## src/rtl/elevator_scan_controller_pkg.sv

```systemverilog
// Shared state encodings and parameter defaults for the SCAN elevator controller.
package elevator_scan_controller_pkg;

  localparam logic [1:0] ST_IDLE      = 2'd0;
  localparam logic [1:0] ST_MOVE_UP   = 2'd1;
  localparam logic [1:0] ST_MOVE_DOWN = 2'd2;
  localparam logic [1:0] ST_DOOR_OPEN = 2'd3;

  localparam int unsigned DEF_N_FLOORS      = 5;
  localparam int unsigned DEF_TRAVEL_CYCLES = 4;
  localparam int unsigned DEF_DOOR_CYCLES   = 6;

endpackage

```

## src/rtl/elevator_timer.sv

```systemverilog
// Width-parametrised up-counter; tc flags the last count before wrap (count == limit-1).
module elevator_timer #(
  parameter int unsigned W = 4
) (
  input  logic         clk,
  input  logic         reset,
  input  logic         clear,
  input  logic         enable,
  input  logic [W-1:0] limit,
  output logic         tc
);

  logic [W-1:0] count;

  assign tc = (count == limit - 1'b1);

  always_ff @(posedge clk or negedge reset) begin
    if (!reset) begin
      count <= '0;
    end else if (clear) begin
      count <= '0;
    end else if (enable) begin
      count <= tc ? '0 : count + 1'b1;
    end
  end

endmodule

```

## src/rtl/elevator_scan_controller.sv

```systemverilog
// N-floor SCAN elevator controller: request latch, ahead/behind reduction, motion/door FSM.
module elevator_scan_controller
  import elevator_scan_controller_pkg::*;
#(
  parameter  int unsigned N_FLOORS      = DEF_N_FLOORS,
  parameter  int unsigned TRAVEL_CYCLES = DEF_TRAVEL_CYCLES,
  parameter  int unsigned DOOR_CYCLES   = DEF_DOOR_CYCLES,
  localparam int unsigned FW            = $clog2(N_FLOORS)
) (
  input  logic                clk,
  input  logic                reset,
  input  logic [N_FLOORS-1:0] hall_btn,
  input  logic [N_FLOORS-1:0] car_btn,
  input  logic                hold,
  output logic [FW-1:0]       cur_floor,
  output logic                motor_up,
  output logic                motor_down,
  output logic                door_open,
  output logic                dir_up,
  output logic [N_FLOORS-1:0] pending,
  output logic                busy
);

  localparam int unsigned MAXC = (TRAVEL_CYCLES > DOOR_CYCLES) ? TRAVEL_CYCLES : DOOR_CYCLES;
  localparam int unsigned TW   = $clog2(MAXC + 1);

  function automatic logic any_above(input logic [N_FLOORS-1:0] v, input logic [FW-1:0] f);
    any_above = 1'b0;
    for (int unsigned i = 0; i < N_FLOORS; i++) begin
      if (i > 32'(f) && v[i]) any_above = 1'b1;
    end
  endfunction

  function automatic logic any_below(input logic [N_FLOORS-1:0] v, input logic [FW-1:0] f);
    any_below = 1'b0;
    for (int unsigned i = 0; i < N_FLOORS; i++) begin
      if (i < 32'(f) && v[i]) any_below = 1'b1;
    end
  endfunction

  logic [1:0]          state, next_state;
  logic [FW-1:0]       floor_next;
  logic                dir_next;
  logic                restart;
  logic                tc;
  logic                timer_clear;
  logic [TW-1:0]       limit;
  logic [N_FLOORS-1:0] clr_mask;
  logic [N_FLOORS-1:0] pending_next;

  always_comb begin
    next_state = state;
    floor_next = cur_floor;
    dir_next   = dir_up;
    restart    = 1'b0;
    case (state)
      ST_IDLE: begin
        if (pending[cur_floor]) begin
          next_state = ST_DOOR_OPEN;
        end else if (any_above(pending, cur_floor) &&
                     (dir_up || !any_below(pending, cur_floor))) begin
          next_state = ST_MOVE_UP;
          dir_next   = 1'b1;
        end else if (any_below(pending, cur_floor)) begin
          next_state = ST_MOVE_DOWN;
          dir_next   = 1'b0;
        end
      end
      // Arrival decisions look at the floor being entered, not the one being left.
      ST_MOVE_UP: begin
        if (tc) begin
          floor_next = cur_floor + 1'b1;
          if (pending[floor_next])                 next_state = ST_DOOR_OPEN;
          else if (!any_above(pending, floor_next)) next_state = ST_IDLE;
        end
      end
      ST_MOVE_DOWN: begin
        if (tc) begin
          floor_next = cur_floor - 1'b1;
          if (pending[floor_next])                 next_state = ST_DOOR_OPEN;
          else if (!any_below(pending, floor_next)) next_state = ST_IDLE;
        end
      end
      ST_DOOR_OPEN: begin
        restart = hold | hall_btn[cur_floor] | car_btn[cur_floor];
        if (tc && !restart) next_state = ST_IDLE;
      end
      default: next_state = ST_IDLE;
    endcase
  end

  always_comb begin
    clr_mask = '0;
    if (state == ST_DOOR_OPEN || next_state == ST_DOOR_OPEN) clr_mask[floor_next] = 1'b1;
    pending_next = (pending | hall_btn | car_btn) & ~clr_mask;
  end

  assign limit       = (state == ST_DOOR_OPEN) ? TW'(DOOR_CYCLES) : TW'(TRAVEL_CYCLES);
  assign timer_clear = (state == ST_IDLE) || (next_state != state) || restart;

  elevator_timer #(.W(TW)) u_timer (
    .clk    (clk),
    .reset  (reset),
    .clear  (timer_clear),
    .enable (state != ST_IDLE),
    .limit  (limit),
    .tc     (tc)
  );

  // Outputs are decoded from next-state values so every port is a flop.
  always_ff @(posedge clk or negedge reset) begin
    if (!reset) begin
      state      <= ST_IDLE;
      cur_floor  <= '0;
      dir_up     <= 1'b1;
      pending    <= '0;
      motor_up   <= 1'b0;
      motor_down <= 1'b0;
      door_open  <= 1'b0;
      busy       <= 1'b0;
    end else begin
      state      <= next_state;
      cur_floor  <= floor_next;
      dir_up     <= dir_next;
      pending    <= pending_next;
      motor_up   <= (next_state == ST_MOVE_UP);
      motor_down <= (next_state == ST_MOVE_DOWN);
      door_open  <= (next_state == ST_DOOR_OPEN);
      busy       <= (next_state != ST_IDLE) || (|pending_next);
    end
  end

endmodule

```

## config.mk

```make
export PLATFORM = ihp-sg13g2
export DESIGN_NAME = elevator_scan_controller
export DESIGN_NICKNAME = d
export VERILOG_FILES = /design/src/rtl/elevator_scan_controller_pkg.sv /design/src/rtl/elevator_timer.sv /design/src/rtl/elevator_scan_controller.sv
export SDC_FILE = /design/constraint.sdc
export NUM_CORES = 1
export LEC_CHECK = 0
export ABC_AREA = 0
export BUFFER_PORTS_ARGS = -buffer_cell sg13g2_buf_4
export CAP_MARGIN = 5
export CORE_MARGIN = 22
export CORE_UTILIZATION = 60
export DETAILED_ROUTE_END_ITERATION = 12
export PLACE_DENSITY = 0.9
export RECOVER_POWER = 25
export SLEW_MARGIN = 20
export SYNTH_ARGS = -nofsm -noshare
export SYNTH_HDL_FRONTEND = slang
export SYNTH_HIERARCHICAL = 1
export SYNTH_SLANG_ARGS = --single-unit
```

## constraint.sdc

```tcl
create_clock -name clk -period 4 [get_ports clk]
set_input_delay 0.8 -clock clk [delete_from_list [all_inputs] [get_ports clk]]
set_output_delay 0.8 -clock clk [all_outputs]
set_load 0.005 [all_outputs]
```

Word-level counts from Yosys, hierarchy flattened --
Index checks and enable logic that the tools add are counted.
Storage, ports and cells: output and inout bits 13, register bits after elaboration 18
Cells by class: order comparisons 23, add/subtract/negate cells 4, mux-type cells 65, eq/ne operators 8, bitwise operators 7, reduce and logical (&&, ||, !) cells 35
Operators with widths (number):
- two-way mux 1 bit | 40
- two-way mux 2 bit | 11
- logical AND 1 bit | 21
- < comparator 3 x 4 -> 1 bit (second input constant) | 4
- binary-select mux 1 bit (select 3 bit) | 5
- two-way mux 3 bit | 5
- > comparator 2 x 3 -> 1 bit (first input constant) | 4
- < comparator 1 x 3 -> 1 bit (first input constant) | 4
- < comparator 2 x 3 -> 1 bit (first input constant) | 4
- bitwise OR 5 bit | 2
- equality test 2 bit (second input constant) | 4
- one-hot mux 2 bit (4 select lines) | 1
- nonzero test 2 bit | 4
- adder 3 x 1 -> 3 bit (second input constant) | 2
- > comparator 1 x 3 -> 1 bit (first input constant) | 2
- > comparator 3 bit (first input constant) | 2
- < comparator 3 bit (first input constant) | 2
- one-hot mux 3 bit (2 select lines) | 1
- subtractor 3 x 1 -> 3 bit (second input constant) | 2
- AND 5 bit | 1
- logical OR 1 bit | 5
- two-way mux 5 bit | 1
- inverter 5 bit | 1
- OR reduction 5 bit | 1
- other kinds (10) | 13

Logic depth before layout (Yosys ltp) --
Gate-level depths: netlist (run 1).
depth in word-level cells 26, gate-level depth with buffers 15

By module --
Netlist (run 1), hierarchy kept.
Modules (own cells, without submodules):
- elevator_scan_controller | times used 1, area each 2416.4 µm², cells each 182, sequential area each 734.8 µm²
- elevator_timer | times used 1, area each 410.0 µm², cells each 31, sequential area each 147.0 µm²

Worst setup path before layout (run 1) --
No wires, ideal clock.
kind register -> register, start reg state[1], end reg busy, stages on the path, launching flop included 14, arrival 1.694 ns, path slack 2.182 ns, buffers on the path 1, path through dfrbpq_1 -> nand2_1 -> inv_1 -> nand3b_1 -> o21ai_1 -> a221oi_1 -> inv_1 -> buf_4 -> o21ai_1 -> xnor2_1 -> mux2_1 -> a22oi_1 -> or2_1 -> or4_1
Between the ends: cells in the longest elaborated chain, start to end 15, elaborated cells on any way between the ends 35, those cells by class 1 x add/sub; 2 x order compare; 5 x eq/ne; 18 x mux; 2 x bitwise; 7 x reduce/logical
Ends and longest elaborated chain:
- from (decl) | line elevator_scan_controller.sv:41 | logic [1:0] state, next_state;
- from (signal assigned) | line elevator_scan_controller.sv:122 | state <= next_state;
- equality test 2 bit * | line elevator_scan_controller.sv:98 | assign limit = (state == ST_DOOR_OPEN) ? TW'(DOOR_CYCLES) : TW'(TRAVEL_CYCLES);
- two-way mux 2 bit * | line elevator_scan_controller.sv:98
- via limit[1] | line elevator_scan_controller.sv:47 | logic [TW-1:0] limit;
- subtractor 3 x 1 -> 3 bit * | line elevator_timer.sv:15 | assign tc = (count == limit - 1'b1);
- equality test 3 bit * | line elevator_timer.sv:15
- via tc | line elevator_scan_controller.sv:45 | logic tc;
- two-way mux 3 bit (on tied branches) | line elevator_scan_controller.sv:78, elevator_scan_controller.sv:71
- one-hot mux 3 bit (2 select lines) * | line elevator_scan_controller.sv:56 | case (state)
- via floor_next[0] | line elevator_scan_controller.sv:42 | logic [FW-1:0] floor_next;
- (+1 left out)
- logical AND 1 bit (not written as such) | line elevator_scan_controller.sv:94 | if (state == ST_DOOR_OPEN || next_state == ST_DOOR_OPEN) clr_mask[floor_next] = 1'b1;
- two-way mux 1 bit (not written as such) | line elevator_scan_controller.sv:94
- demux 1 bit (select 3 bit) * | line elevator_scan_controller.sv:94
- two-way mux 5 bit * | line elevator_scan_controller.sv:94
- inverter 5 bit * | line elevator_scan_controller.sv:95 | pending_next = (pending | hall_btn | car_btn) & ~clr_mask;
- AND 5 bit * | line elevator_scan_controller.sv:95
- OR reduction 5 bit * | line elevator_scan_controller.sv:129 | busy <= (next_state != ST_IDLE) || (|pending_next);
- logical OR 1 bit * | line elevator_scan_controller.sv:129
- to (signal assigned) | line elevator_scan_controller.sv:129
- to (decl) | line elevator_scan_controller.sv:21 | output logic busy
Mark *: on every way through the listed nets, which the timed path passes. The rest lies on a longest branch. A chain may end at the register's enable or synchronous reset.

Worst setup path after layout (run 1) --
start reg state[0], end reg pending[1]
Between the ends: cells in the longest elaborated chain, start to end 13, elaborated cells on any way between the ends 32, those cells by class 1 x add/sub; 2 x order compare; 5 x eq/ne; 18 x mux; 2 x bitwise; 4 x reduce/logical
Ends and longest elaborated chain:
- equality test 2 bit * | line elevator_scan_controller.sv:98
- two-way mux 2 bit * | line elevator_scan_controller.sv:98
- via limit[1] | line elevator_scan_controller.sv:47
- subtractor 3 x 1 -> 3 bit * | line elevator_timer.sv:15
- equality test 3 bit * | line elevator_timer.sv:15
- via tc | line elevator_scan_controller.sv:45
- two-way mux 3 bit (on tied branches) | line elevator_scan_controller.sv:78, elevator_scan_controller.sv:71
- one-hot mux 3 bit (2 select lines) * | line elevator_scan_controller.sv:56
- via floor_next[0] | line elevator_scan_controller.sv:42
- < comparator 3 x 4 -> 1 bit (not written as such) / greater-or-equal comparator 3 x 1 -> 1 bit (equally long branches) | line elevator_scan_controller.sv:94
- logical AND 1 bit (not written as such) | line elevator_scan_controller.sv:94
- two-way mux 1 bit (not written as such) | line elevator_scan_controller.sv:94
- demux 1 bit (select 3 bit) * | line elevator_scan_controller.sv:94
- two-way mux 5 bit * | line elevator_scan_controller.sv:94
- inverter 5 bit * | line elevator_scan_controller.sv:95
- AND 5 bit * | line elevator_scan_controller.sv:95
- via pending_next[1] | line elevator_scan_controller.sv:49 | logic [N_FLOORS-1:0] pending_next;
- to (signal assigned) | line elevator_scan_controller.sv:125 | pending <= pending_next;
- to (decl) | line elevator_scan_controller.sv:20 | output logic [N_FLOORS-1:0] pending,
Marks and branches as above.

==> results of run 1 <==
==> synth_stat cells <==
cell type and number:
a21o_1 5, a21oi_1 15, a221oi_1 7, a22oi_1 10
and2_1 8, and3_1 2, buf_16 1, buf_2 3
buf_4 1, buf_8 3, dfrbpq_1 18, inv_1 14
mux2_1 6, nand2_1 15, nand2b_1 8, nand3_1 7
nand3b_1 5, nand4_1 3, nor2_1 16, nor2b_1 13
nor2b_2 1, nor3_1 14, nor4_1 2, o21ai_1 20
or2_1 7, or3_1 2, or4_1 1, tiehi 1
tielo 1, xnor2_1 3, xor2_1 1
==> cell families after synthesis <==
family          Yosys count  synth area share (%)
flops                    18                 31.20
simple gates            104                 33.19
buf+inv                  22                 8.281
mux                       6                 3.852
other cells               2                0.5135
compound gates           57                 20.91
xor+xnor                  4                 2.054
==> metal layers <==
metal | wire [microns] | part of all wire [%]
Metal4 | 238 | 4.2
Metal2 | 2954 | 52
Metal5 | 2 | 0.035
Metal3 | 2498 | 44
==> stage by stage <==
stage	total power [mW]	utilization (%)	setup slack, ns	cells	hold slack (ns)
floorplan	0.8132	-	2.182	217	0.3057
detailed placement	0.9413	72.70	1.918	251	0.3295
global route	1.090	73.82	1.637	258	0.3662
global placement	0.9343	72.70	2.003	251	0.3220
CTS	1.008	73.99	1.902	258	0.3492
finish	1.012	73.82	1.873	258	0.3486
==> layout make-up <==
type,count,area [sq um]
inverters,14,76.20
repair buffers,42,479.0
clock buffers,5,45.36
clock inverters,2,10.89
fillers,214,1147
multi-input cells,171,1696
flip-flops and latches,18,881.8
tie cells,6,43.55
==> registers in the layout, indices dropped and copies added (netlist names) <==
signal and count:
door_open 1, dir_up 1, cur_floor 3, state 2, u_timer/count 3, busy 1, motor_up 1, pending 5
motor_down 1
==> worst min-delay path: cells and delay by family, from the launching register on <==
kind | cells | cell delay (ns)
flip-flops | 1 | 0.21
AO/OA/AOI/OAI | 1 | 0.05
AND/OR/NAND/NOR | 1 | 0.05
==> worst paths after layout <==
check | endpoint | from
worst max-delay path | pending[1]$_DFF_PN0_ | state[0]$_DFF_PN0_
worst min-delay path | u_timer/count[2]$_DFFE_PN0P_ | u_timer/count[2]$_DFFE_PN0P_
worst max register to register | pending[1]$_DFF_PN0_ | state[0]$_DFF_PN0_
worst min register to register | u_timer/count[2]$_DFFE_PN0P_ | u_timer/count[2]$_DFFE_PN0P_
max in group asynchronous | u_timer/count[1]$_DFFE_PN0P_ | reset
min in group asynchronous | cur_floor[0]$_DFF_PN0_ | reset
==> power groups by stage <==
stage | Clock [mW] | Combinational, mW | Sequential [mW]
final | 0.0648 | 0.576 | 0.370
after global routing | 0.0742 | 0.639 | 0.378
after CTS | 0.0665 | 0.570 | 0.371
after detailed placement | 0 | 0.567 | 0.374
after global placement | 0 | 0.561 | 0.373
after floorplan | 0 | 0.436 | 0.377
==> results.sh, run 1 <==
export IMPL_timing_final_crit_period_ns=2.127
export IMPL_tritoncts="built"
export IMPL_synth_area_leaders="dfrbpq_1 31%, o21ai_1 6.4%, a21oi_1 4.8%"
export IMPL_hold_path_class="reg -> reg"
export IMPL_status="finished clean"
export IMPL_finalCritPeriodShare_pct=53.17
export IMPL_antennaDiodeCount=0
export IMPL_clkPwrFrac_pct=6.4
export IMPL_netlist_area_leader_share_pct=31.20
export IMPL_dieArea_sq_um=12690
export IMPL_netlist_instances=213
export IMPL_grt_first_pass_wirelength_microns=9374
export IMPL_via_per_inst=6.484
export IMPL_num_rows=17
export IMPL_drv_slew=0
export IMPL_final_common_cell="buf_4"
export IMPL_postCtsHoldBufs=0
export IMPL_grt_util_metal2_pct=17.03
export IMPL_comb_power_share_pct=57.0
export IMPL_dpl_instance_area_sq_um=3184
export IMPL_nNetsFinal=271
export IMPL_drv_fanout=0
export IMPL_r2r_cells=13
export IMPL_ctsResizeCount=0
export IMPL_syn_area_sq_um=2827
export IMPL_crit_path_top_delay_cell="dfrbpq_1"
export IMPL_wirelength_microns=5694
export IMPL_power_density_nw_per_um2=312.9
export IMPL_ys_warn_count=4
export IMPL_skew_ns=0.006765
export IMPL_first_pass_iters=4
export IMPL_antenna_found_initial=0
export IMPL_io_pin_count=26
export IMPL_htree_levels=2
export IMPL_reg2reg_setup_slack_ns=1.87
export IMPL_initial_core_util_pct=64.54
export IMPL_gr_total_overflow=0
export IMPL_final_area_sq_um=3233
export IMPL_drive_gt1_share_pct=11.63
export IMPL_cpLargestDelayFamily="buffers and inverters"
export IMPL_drt_iter0_markers=149
export IMPL_cts_inserted_buffers=5
export IMPL_port_buffers=25
export IMPL_slowest_delay_ns=0.25
export IMPL_die_h_microns=112.6
export IMPL_p_seq_share_pct=36.6
export IMPL_max_vdd_ir_drop_v=0.005637
export IMPL_clock_latency_ns=0.20
export IMPL_grt_max_degree=9
export IMPL_synth_seq_cells=18
export IMPL_path_clk_slew_ns=0.06
export IMPL_intPower_uw=610.6
export IMPL_n_tap_cell=0
export IMPL_postCtsSetupRepairBufs=0
export IMPL_place_congestion=0.4955
export IMPL_path_depth=13
export IMPL_mostFrequentLayoutCells="24 x buf_4, 20 x o21ai_1, 18 x dfrbpq_1, 18 x buf_1"
export IMPL_ys_seq_area_share_pct=31.20
export IMPL_post_dp_hpwl_microns=4570
export IMPL_grt_busiest_layer="Metal2"
export IMPL_hold_viol=0
export IMPL_core_area_sq_um=4380
export IMPL_drc=0
export IMPL_vias=1673
export IMPL_finalSetupTns_ns=0
export IMPL_grt_use_total_pct=6.647
export IMPL_clk_path_buf_depth=2
export IMPL_wire_per_inst_microns=22.07
export IMPL_swShare_pct=39.63
export IMPL_die_x_microns=112.6
export IMPL_yosys_cell_types_count=31
export IMPL_holdPathStages=2
export IMPL_leakage_nw=90.69
export IMPL_cts_sinks=18
export IMPL_critPathKind="reg -> reg"
export IMPL_path_buf_inv=4
export IMPL_fmax_mhz=470.2
export IMPL_worst_pin_slew_ns=0.2553
export IMPL_synth_area_leader_cell="dfrbpq_1"
export IMPL_path_cells="nand2_1 > inv_1 > nand3b_1 > o21ai_1 > a221oi_1 > inv_1 > buf_1 > o21ai_1 > xnor2_1 > buf_1 > nor2b_1 > and2_1 > a221oi_1"
export IMPL_setup_viol=0
export IMPL_post_synth_cell_area_avg_sq_um=13.27
export IMPL_root_buffer="buf_2"
export IMPL_maxSlewHeadroom_pct=89.82
export IMPL_maxCapViolCount=0
export IMPL_rsz0062_at_grt="false"
export IMPL_start_kind="flip-flop"
export IMPL_required_ns=4.06
export IMPL_critPathMaxFanout=8
export IMPL_critPathArrivalTime_ns=2.19
export IMPL_grt_pass1_vias=1575
export IMPL_switchingPower_uw=400.9
export IMPL_antenna_left=0
export IMPL_end_kind="flip-flop"
export IMPL_grtUsagemetal4_pct=0.3075
export IMPL_grt_util_metal3_pct=10.18
export IMPL_syn2layout_area_growth_pct=14.38
Note: power is estimated with default switching activity, not from simulation.
==> run 2: changes to the inputs <==
ABC_AREA = 1   (was 0)
CORE_UTILIZATION = 53   (was 60)
PLACE_DENSITY = 0.84   (was 0.9)
clock period = 1.71 ns   (was 4 ns; I/O delays follow)
==> run 2 against run 1 <==
- the run now ends with negative setup slack unresolved
- clock power grew to 3.1 times the previous value
- total power grew to 2.6 times the previous value
- sequential share of layout area is 1.9 points lower
- wire length is 0.56% higher
- worst hold slack worse by 0.027 ns
- sequential cell count stayed put
==> results.sh, run 2 <==
export IMPL_io_pin_count=26
export IMPL_nFillCells=296
export IMPL_root_buffer="buf_4"
export IMPL_antennaDiodeCount=0
export IMPL_num_rows=19
export IMPL_worst_pin_slew_ns=0.1971
export IMPL_grt_first_pass_wirelength_microns=9187
export IMPL_worst_slack_ns=-0.07725
export IMPL_n_tap_cell=0
export IMPL_ys_warn_count=4
export IMPL_cts_sinks=18
export IMPL_violations="negative setup slack"
export IMPL_htree_levels=2
export IMPL_syn_area_sq_um=2869
export IMPL_clock_latency_ns=0.18
export IMPL_gr_total_overflow=0
export IMPL_ys_seq_area_share_pct=30.74
export IMPL_power_mw=2.621
export IMPL_rsz0062_at_grt="true"
export IMPL_largest_reg_flops=5
export IMPL_core_area_sq_um=5274
export IMPL_synth_compound_area_share_pct=10.88
export IMPL_end_kind="flip-flop"
export IMPL_cp_startpoint="state[0]$_DFF_PN0_"
export IMPL_post_dp_hpwl_microns=4645
export IMPL_critPathMaxFanout=4
export IMPL_wirelength_microns=5726
export IMPL_setup_viol=2
export IMPL_start_kind="flip-flop"
export IMPL_yosys_cell_types_count=25
export IMPL_tritoncts="built"
export IMPL_vias=1645
export IMPL_reg2reg_to="u_timer/count[1]$_DFFE_PN0P_"
export IMPL_crit_end="u_timer/count[1]$_DFFE_PN0P_"
export IMPL_netlist_area_leader_share_pct=30.74
export IMPL_comb_power_share_pct=59.1
export IMPL_drc=0
export IMPL_first_pass_iters=4
export IMPL_final_area_sq_um=3498
export IMPL_final_common_cell="nand2_1"
export IMPL_dpl_instance_area_sq_um=3290
export IMPL_finalCritPeriodShare_pct=104.5
export IMPL_maxCapViolCount=0
export IMPL_status="finished with violations"
export IMPL_hold_path_class="reg -> reg"
export IMPL_reg2reg_setup_slack_ns=-0.08
export IMPL_die_h_microns=117.6
export IMPL_timing_final_crit_period_ns=1.787
export IMPL_grt_pass1_vias=1591
export IMPL_clk_path_buf_depth=2
export IMPL_hold_viol=0
export IMPL_critPathKind="reg -> reg"
export IMPL_synth_seq_cells=18
export IMPL_port_buffers=25
export IMPL_grt_use_total_pct=5.878
export IMPL_drt_iter0_markers=101
export IMPL_swShare_pct=42.47
export IMPL_critPathArrivalTime_ns=1.84
export IMPL_top_register="pending"
export IMPL_drive_gt1_share_pct=27.87
export IMPL_leakage_nw=128.0
export IMPL_r2r_start="state[0]$_DFF_PN0_"
export IMPL_place_congestion=0.4869
export IMPL_initial_core_util_pct=54.39
export IMPL_syn2layout_area_growth_pct=21.95
export IMPL_path_clk_slew_ns=0.04
export IMPL_clkPwrFrac_pct=7.8
export IMPL_cts_inserted_buffers=5
export IMPL_grt_max_degree=9
export IMPL_die_x_microns=117.6
export IMPL_synthFlopType="dfrbpq_1"
export IMPL_maxSlewHeadroom_pct=92.14
export IMPL_synth_area_leaders="dfrbpq_1 31%, nand2_1 15%, inv_1 6.6%"
export IMPL_ys_top_cells_by_count="60 x nand2_1, 35 x inv_1, 24 x nor2_1, 18 x dfrbpq_1, 18 x nand3_1"
export IMPL_post_synth_cell_area_avg_sq_um=11.80
export IMPL_r2r_cells=18
export IMPL_synth_simple_area_share_pct=40.67
export IMPL_switchingPower_mw=1.113
export IMPL_power_density_nw_per_um2=749.4
export IMPL_max_vdd_ir_drop_v=0.009826
export IMPL_required_ns=1.77
export IMPL_mostFrequentLayoutCells="59 x nand2_1, 32 x inv_1, 29 x buf_4"
export IMPL_postCtsHoldBufs=0
export IMPL_synthXorXnorAreaFrac_pct=4.554
export IMPL_synth_area_leader_cell="dfrbpq_1"
export IMPL_via_per_inst=5.393
export IMPL_drv_fanout=0
export IMPL_p_seq_share_pct=33.1
export IMPL_fmax_mhz=559.5
export IMPL_synth_area_mux_share_pct=0
export IMPL_nNetsFinal=318
export IMPL_post_synth_top_count_cell="nand2_1"
export IMPL_wire_per_inst_microns=18.77
export IMPL_top_regs="pending: 5 flops, cur_floor: 3 flops, u_timer/count: 3 flops"
export IMPL_synth_comb_area_leader="simple AND/OR/NAND/NOR gates"
export IMPL_netlist_instances=243
export IMPL_antenna_found_initial=0
export IMPL_dieArea_sq_um=13820
export IMPL_antenna_left=0
export IMPL_skew_ns=0.002027
export IMPL_drv_slew=0
export IMPL_intPower_mw=1.508
-- run 2: changes by cell type in the layout (fill, tap and decap cells not counted), moves of 8 or more --
cell	change
nand3_1	+11
nor2_2	+14
and2_1	-8
nand2_1	+44
nor3_1	-13
inv_1	+16
nor2b_1	-9
buf_1	+10
nand2_2	+17
o21ai_1	-11
a22oi_1	-8
-- run 2: worst min path at each step --
stage / start / to / slack [ns] / cells past startpoint
after floorplan: u_timer/count[0]$_DFFE_PN0P_ / u_timer/count[0]$_DFFE_PN0P_ / 0.29 / 2
after global placement: u_timer/count[0]$_DFFE_PN0P_ / u_timer/count[0]$_DFFE_PN0P_ / 0.31 / 2
after detailed placement: u_timer/count[0]$_DFFE_PN0P_ / u_timer/count[0]$_DFFE_PN0P_ / 0.31 / 2
after CTS: u_timer/count[0]$_DFFE_PN0P_ / u_timer/count[0]$_DFFE_PN0P_ / 0.33 / 2
after global routing: u_timer/count[0]$_DFFE_PN0P_ / u_timer/count[0]$_DFFE_PN0P_ / 0.34 / 2
final: u_timer/count[0]$_DFFE_PN0P_ / u_timer/count[0]$_DFFE_PN0P_ / 0.32 / 2
-- run 2: layout make-up --
class / instances / area [sq um] / area share, %
clock buffers: 5 / 72.58 / 2.075
clock inverters: 2 / 10.89 / 0.3112
inverters: 39 / 243.1 / 6.950
multi-input cells: 179 / 1638 / 46.84
flip-flops and latches: 18 / 887.2 / 25.36
tie cells: 6 / 43.55 / 1.245
repair buffers: 56 / 602.4 / 17.22
-- run 2: kinds of logic after synthesis --
logic type / Yosys count
other cells: 2
compound gates: 31
flops: 18
xor+xnor: 9
buf+inv: 44
simple gates: 139
-- run 2: power groups by stage --
stage | clock network (mW) | logic [mW] | registers [mW]
floorplan | 0 | 1.12 | 0.839
global placement | 0 | 1.38 | 0.861
detailed placement | 0 | 1.41 | 0.863
CTS | 0.207 | 1.46 | 0.859
global route | 0.223 | 1.72 | 0.879
finish | 0.204 | 1.55 | 0.868
-- run 2: metal layers --
layer   track usage (%)  part of all wire (%)  wire [microns]  vias to the layer above
Metal3            8.708                    41            2363                       55
Metal5                0                     0               0                        -
Metal4                0                   4.0             228                        0
Metal2            15.71                    55            3134                      712
Metal1                -                     -               -                      878
-- run 2: critical path, stage by stage, from the launching register on --
cell and delay [ns]:
dfrbpq_1 0.19, nand2_2 0.07, inv_4 0.04, xor2_1 0.10, nand2_1 0.07, nand2_2 0.04, nand2_2 0.06, inv_4 0.05
buf_8 0.08, nand3_1 0.09, buf_1 0.10, a21oi_2 0.06, nand3_1 0.13, o21ai_1 0.13, nand2_1 0.10, nor2_2 0.10
nor2_2 0.06, xnor2_1 0.10, a21oi_1 0.09
-- run 2: metrics by stage --
step	setup WS (ns)	hold WS [ns]	util [%]	setup TNS [ns]	instances
CTS	-0.002984	0.3261	64.77	-0.002984	301
finish	-0.07725	0.3212	66.32	-0.1240	305
global route	-0.1927	0.3430	66.32	-0.6626	305
floorplan	0.007771	0.2900	-	0	247
global placement	0.01621	0.3105	62.37	0	289
detailed placement	-0.08066	0.3099	62.37	-0.1556	289
-- run 2: timing repair --
item                                    CTS  global route
resized for setup                         3            16
pin swaps                                 5            11
endpoints found under the setup margin    3             9
setup buffers                             5             5
==> run 3: changes to the inputs <==
CORE_ASPECT_RATIO = 1.4   (was not set)
==> run 3 against run 2 <==
- the flow now finishes without violations
- worst setup slack better by 0.11 ns
- worst hold slack worse by 0.0042 ns
- sequential share of layout area is 0.43 points lower
- critical path type unchanged
- die area is 0.66% higher
- wire length is 1.1% lower
- critical endpoint is now busy$_DFF_PN0_
- clock skew is 0.0012 ns higher
- highest routed layer unchanged
==> results.sh, run 3 (synthesis gave the netlist of run 2 again) <==
export IMPL_drt_iter0_markers=113
export IMPL_reg2reg_setup_slack_ns=0.03
export IMPL_rsz0062_at_grt="true"
export IMPL_drc=0
export IMPL_holdPathStages=2
export IMPL_maxSlewHeadroom_pct=91.04
export IMPL_initial_core_util_pct=55.71
export IMPL_fmax_mhz=595.3
export IMPL_post_dp_hpwl_microns=4813
export IMPL_finalSetupTns_ns=0
export IMPL_end_kind="flip-flop"
export IMPL_path_clk_slew_ns=0.04
export IMPL_holdPathEnd="u_timer/count[0]$_DFFE_PN0P_"
export IMPL_r2r_cells=16
export IMPL_cts_inserted_buffers=5
export IMPL_mostFrequentLayoutCells="53 x nand2_1, 33 x inv_1, 29 x buf_4, 29 x buf_1, 23 x nand2_2"
export IMPL_via_per_inst=5.290
export IMPL_grt_pass1_vias=1518
export IMPL_cts_sinks=18
export IMPL_power_density_nw_per_um2=756.1
export IMPL_root_buffer="buf_4"
export IMPL_place_congestion=0.4891
export IMPL_clk_path_buf_depth=2
export IMPL_nNetsFinal=320
export IMPL_grt_first_pass_wirelength_microns=9158
export IMPL_syn2layout_area_growth_pct=24.54
export IMPL_antennaDiodeCount=0
export IMPL_critPathMaxFanout=8
export IMPL_hp_start="u_timer/count[0]$_DFFE_PN0P_"
export IMPL_antenna_left=0
export IMPL_r2r_start="cur_floor[1]$_DFF_PN0_"
export IMPL_setup_viol=0
export IMPL_dieArea_sq_um=13910
export IMPL_drive_gt1_share_pct=30.94
export IMPL_core_area_sq_um=5149
export IMPL_skew_ns=0.003213
export IMPL_largest_reg_flops=5
export IMPL_max_vdd_ir_drop_v=0.007861
export IMPL_top_regs="pending: 5 flops, cur_floor: 3 flops, u_timer/count: 3 flops"
export IMPL_n_tap_cell=0
export IMPL_final_common_cell="nand2_1"
export IMPL_tritoncts="built"
export IMPL_grt_use_total_pct=6.011
export IMPL_antenna_found_initial=0
export IMPL_wire_per_inst_microns=18.45
export IMPL_reg2reg_to="busy$_DFF_PN0_"
export IMPL_die_x_microns=106.2
export IMPL_timing_final_crit_period_ns=1.680
export IMPL_critPathKind="reg -> reg"
export IMPL_power_mw=2.701
export IMPL_vias=1624
export IMPL_whs_ns=0.3171
export IMPL_clock_latency_ns=0.19
export IMPL_maxCapViolCount=0
export IMPL_num_rows=22
export IMPL_wirelength_microns=5663
export IMPL_top_register="pending"
export IMPL_finalCritPeriodShare_pct=98.23
export IMPL_hold_viol=0
export IMPL_die_h_microns=131.1
export IMPL_leakage_nw=116.8
export IMPL_postCtsHoldBufs=0
export IMPL_worst_pin_slew_ns=0.2247
export IMPL_drv_fanout=0
export IMPL_grt_max_degree=9
export IMPL_htree_levels=2
export IMPL_drv_slew=0
export IMPL_required_ns=1.78
export IMPL_status="finished clean"
export IMPL_port_buffers=25
export IMPL_io_pin_count=26
export IMPL_first_pass_iters=4
export IMPL_start_kind="flip-flop"
export IMPL_critPathArrivalTime_ns=1.75
export IMPL_gr_total_overflow=0
export IMPL_hold_path_class="reg -> reg"
==> run 3: changes by cell type in the layout (fill, tap and decap cells not counted), moves of 2 or more <==
| cell | previous run | this run |
|---|---|---|
| nand2_1 | 59 | 53 |
| dfrbpq_2 | 3 | 5 |
| buf_8 | 1 | 3 |
| nand2_2 | 17 | 23 |
| dfrbpq_1 | 15 | 13 |
==> run 3: report_power, final <==
part           internal (mW)  total (mW)  switching [mW]
clock network          0.111       0.207          0.0963
registers              0.769       0.855          0.0866
logic                  0.691        1.64           0.948
==> run 3: how the worst max path moves through the flow <==
stage	end	cells past startpoint	from	slack (ns)
detailed placement	u_timer/count[2]$_DFFE_PN0P_	18	car_btn[1]	-0.02
global placement	busy$_DFF_PN0_	15	cur_floor[1]$_DFF_PN0_	0.03
global route	u_timer/count[2]$_DFFE_PN0P_	14	cur_floor[1]$_DFF_PN0_	-0.13
finish	busy$_DFF_PN0_	16	cur_floor[1]$_DFF_PN0_	0.03
CTS	u_timer/count[2]$_DFFE_PN0P_	22	state[0]$_DFF_PN0_	0.004
floorplan	u_timer/count[2]$_DFFE_PN0P_	21	state[0]$_DFF_PN0_	0.008
==> run 3: final cells by class <==
type,count,area [sq um]
tie cells,6,43.55
multi-input cells,179,1669
flip-flops and latches,18,890.9
clock buffers,5,72.58
inverters,39,237.7
clock inverters,2,10.89
fillers,288,1577
repair buffers,58,647.7
==> run 3: layer usage <==
layer	global-route usage, %	vias to the layer above	routed length [microns]
Metal1	-	884	-
Metal2	17.36	690	3412
Metal3	7.785	50	1921
Metal4	0	0	329
Metal5	0	-	0
==> run 3: repair_timing <==
| action | CTS | global route |
|---|---|---|
| setup endpoints to repair | 4 | 9 |
| setup buffers | 1 | 5 |
| resized for setup | 3 | 22 |
| pin swaps | 4 | 15 |
==> run 3: through the flow <==
stage | instances | util, % | cell area (sq um) | setup WS (ns)
2_1_floorplan | 247 | - | 2905 | 0.007771
3_3_place_gp | 294 | 65.50 | 3373 | 0.02607
3_5_place_dp | 294 | 65.50 | 3373 | -0.02427
4_1_cts | 302 | 67.41 | 3471 | 0.003762
5_1_grt | 307 | 69.38 | 3573 | -0.1305
6_report | 307 | 69.38 | 3573 | 0.03023
==> run 3: critical path, stage by stage (launching register included) <==
cell	delay, ns
dfrbpq_2	0.22
buf_8	0.10
nand2_2	0.12
xnor2_1	0.19
a21oi_1	0.14
nor2_1	0.07
nand2b_1	0.08
nor2_2	0.04
nand2_2	0.04
buf_1	0.08
nand2_2	0.06
nand2_2	0.06
nand3_1	0.13
nor2_2	0.10
nor2b_2	0.04
nor2_2	0.05
nand2_2	0.04
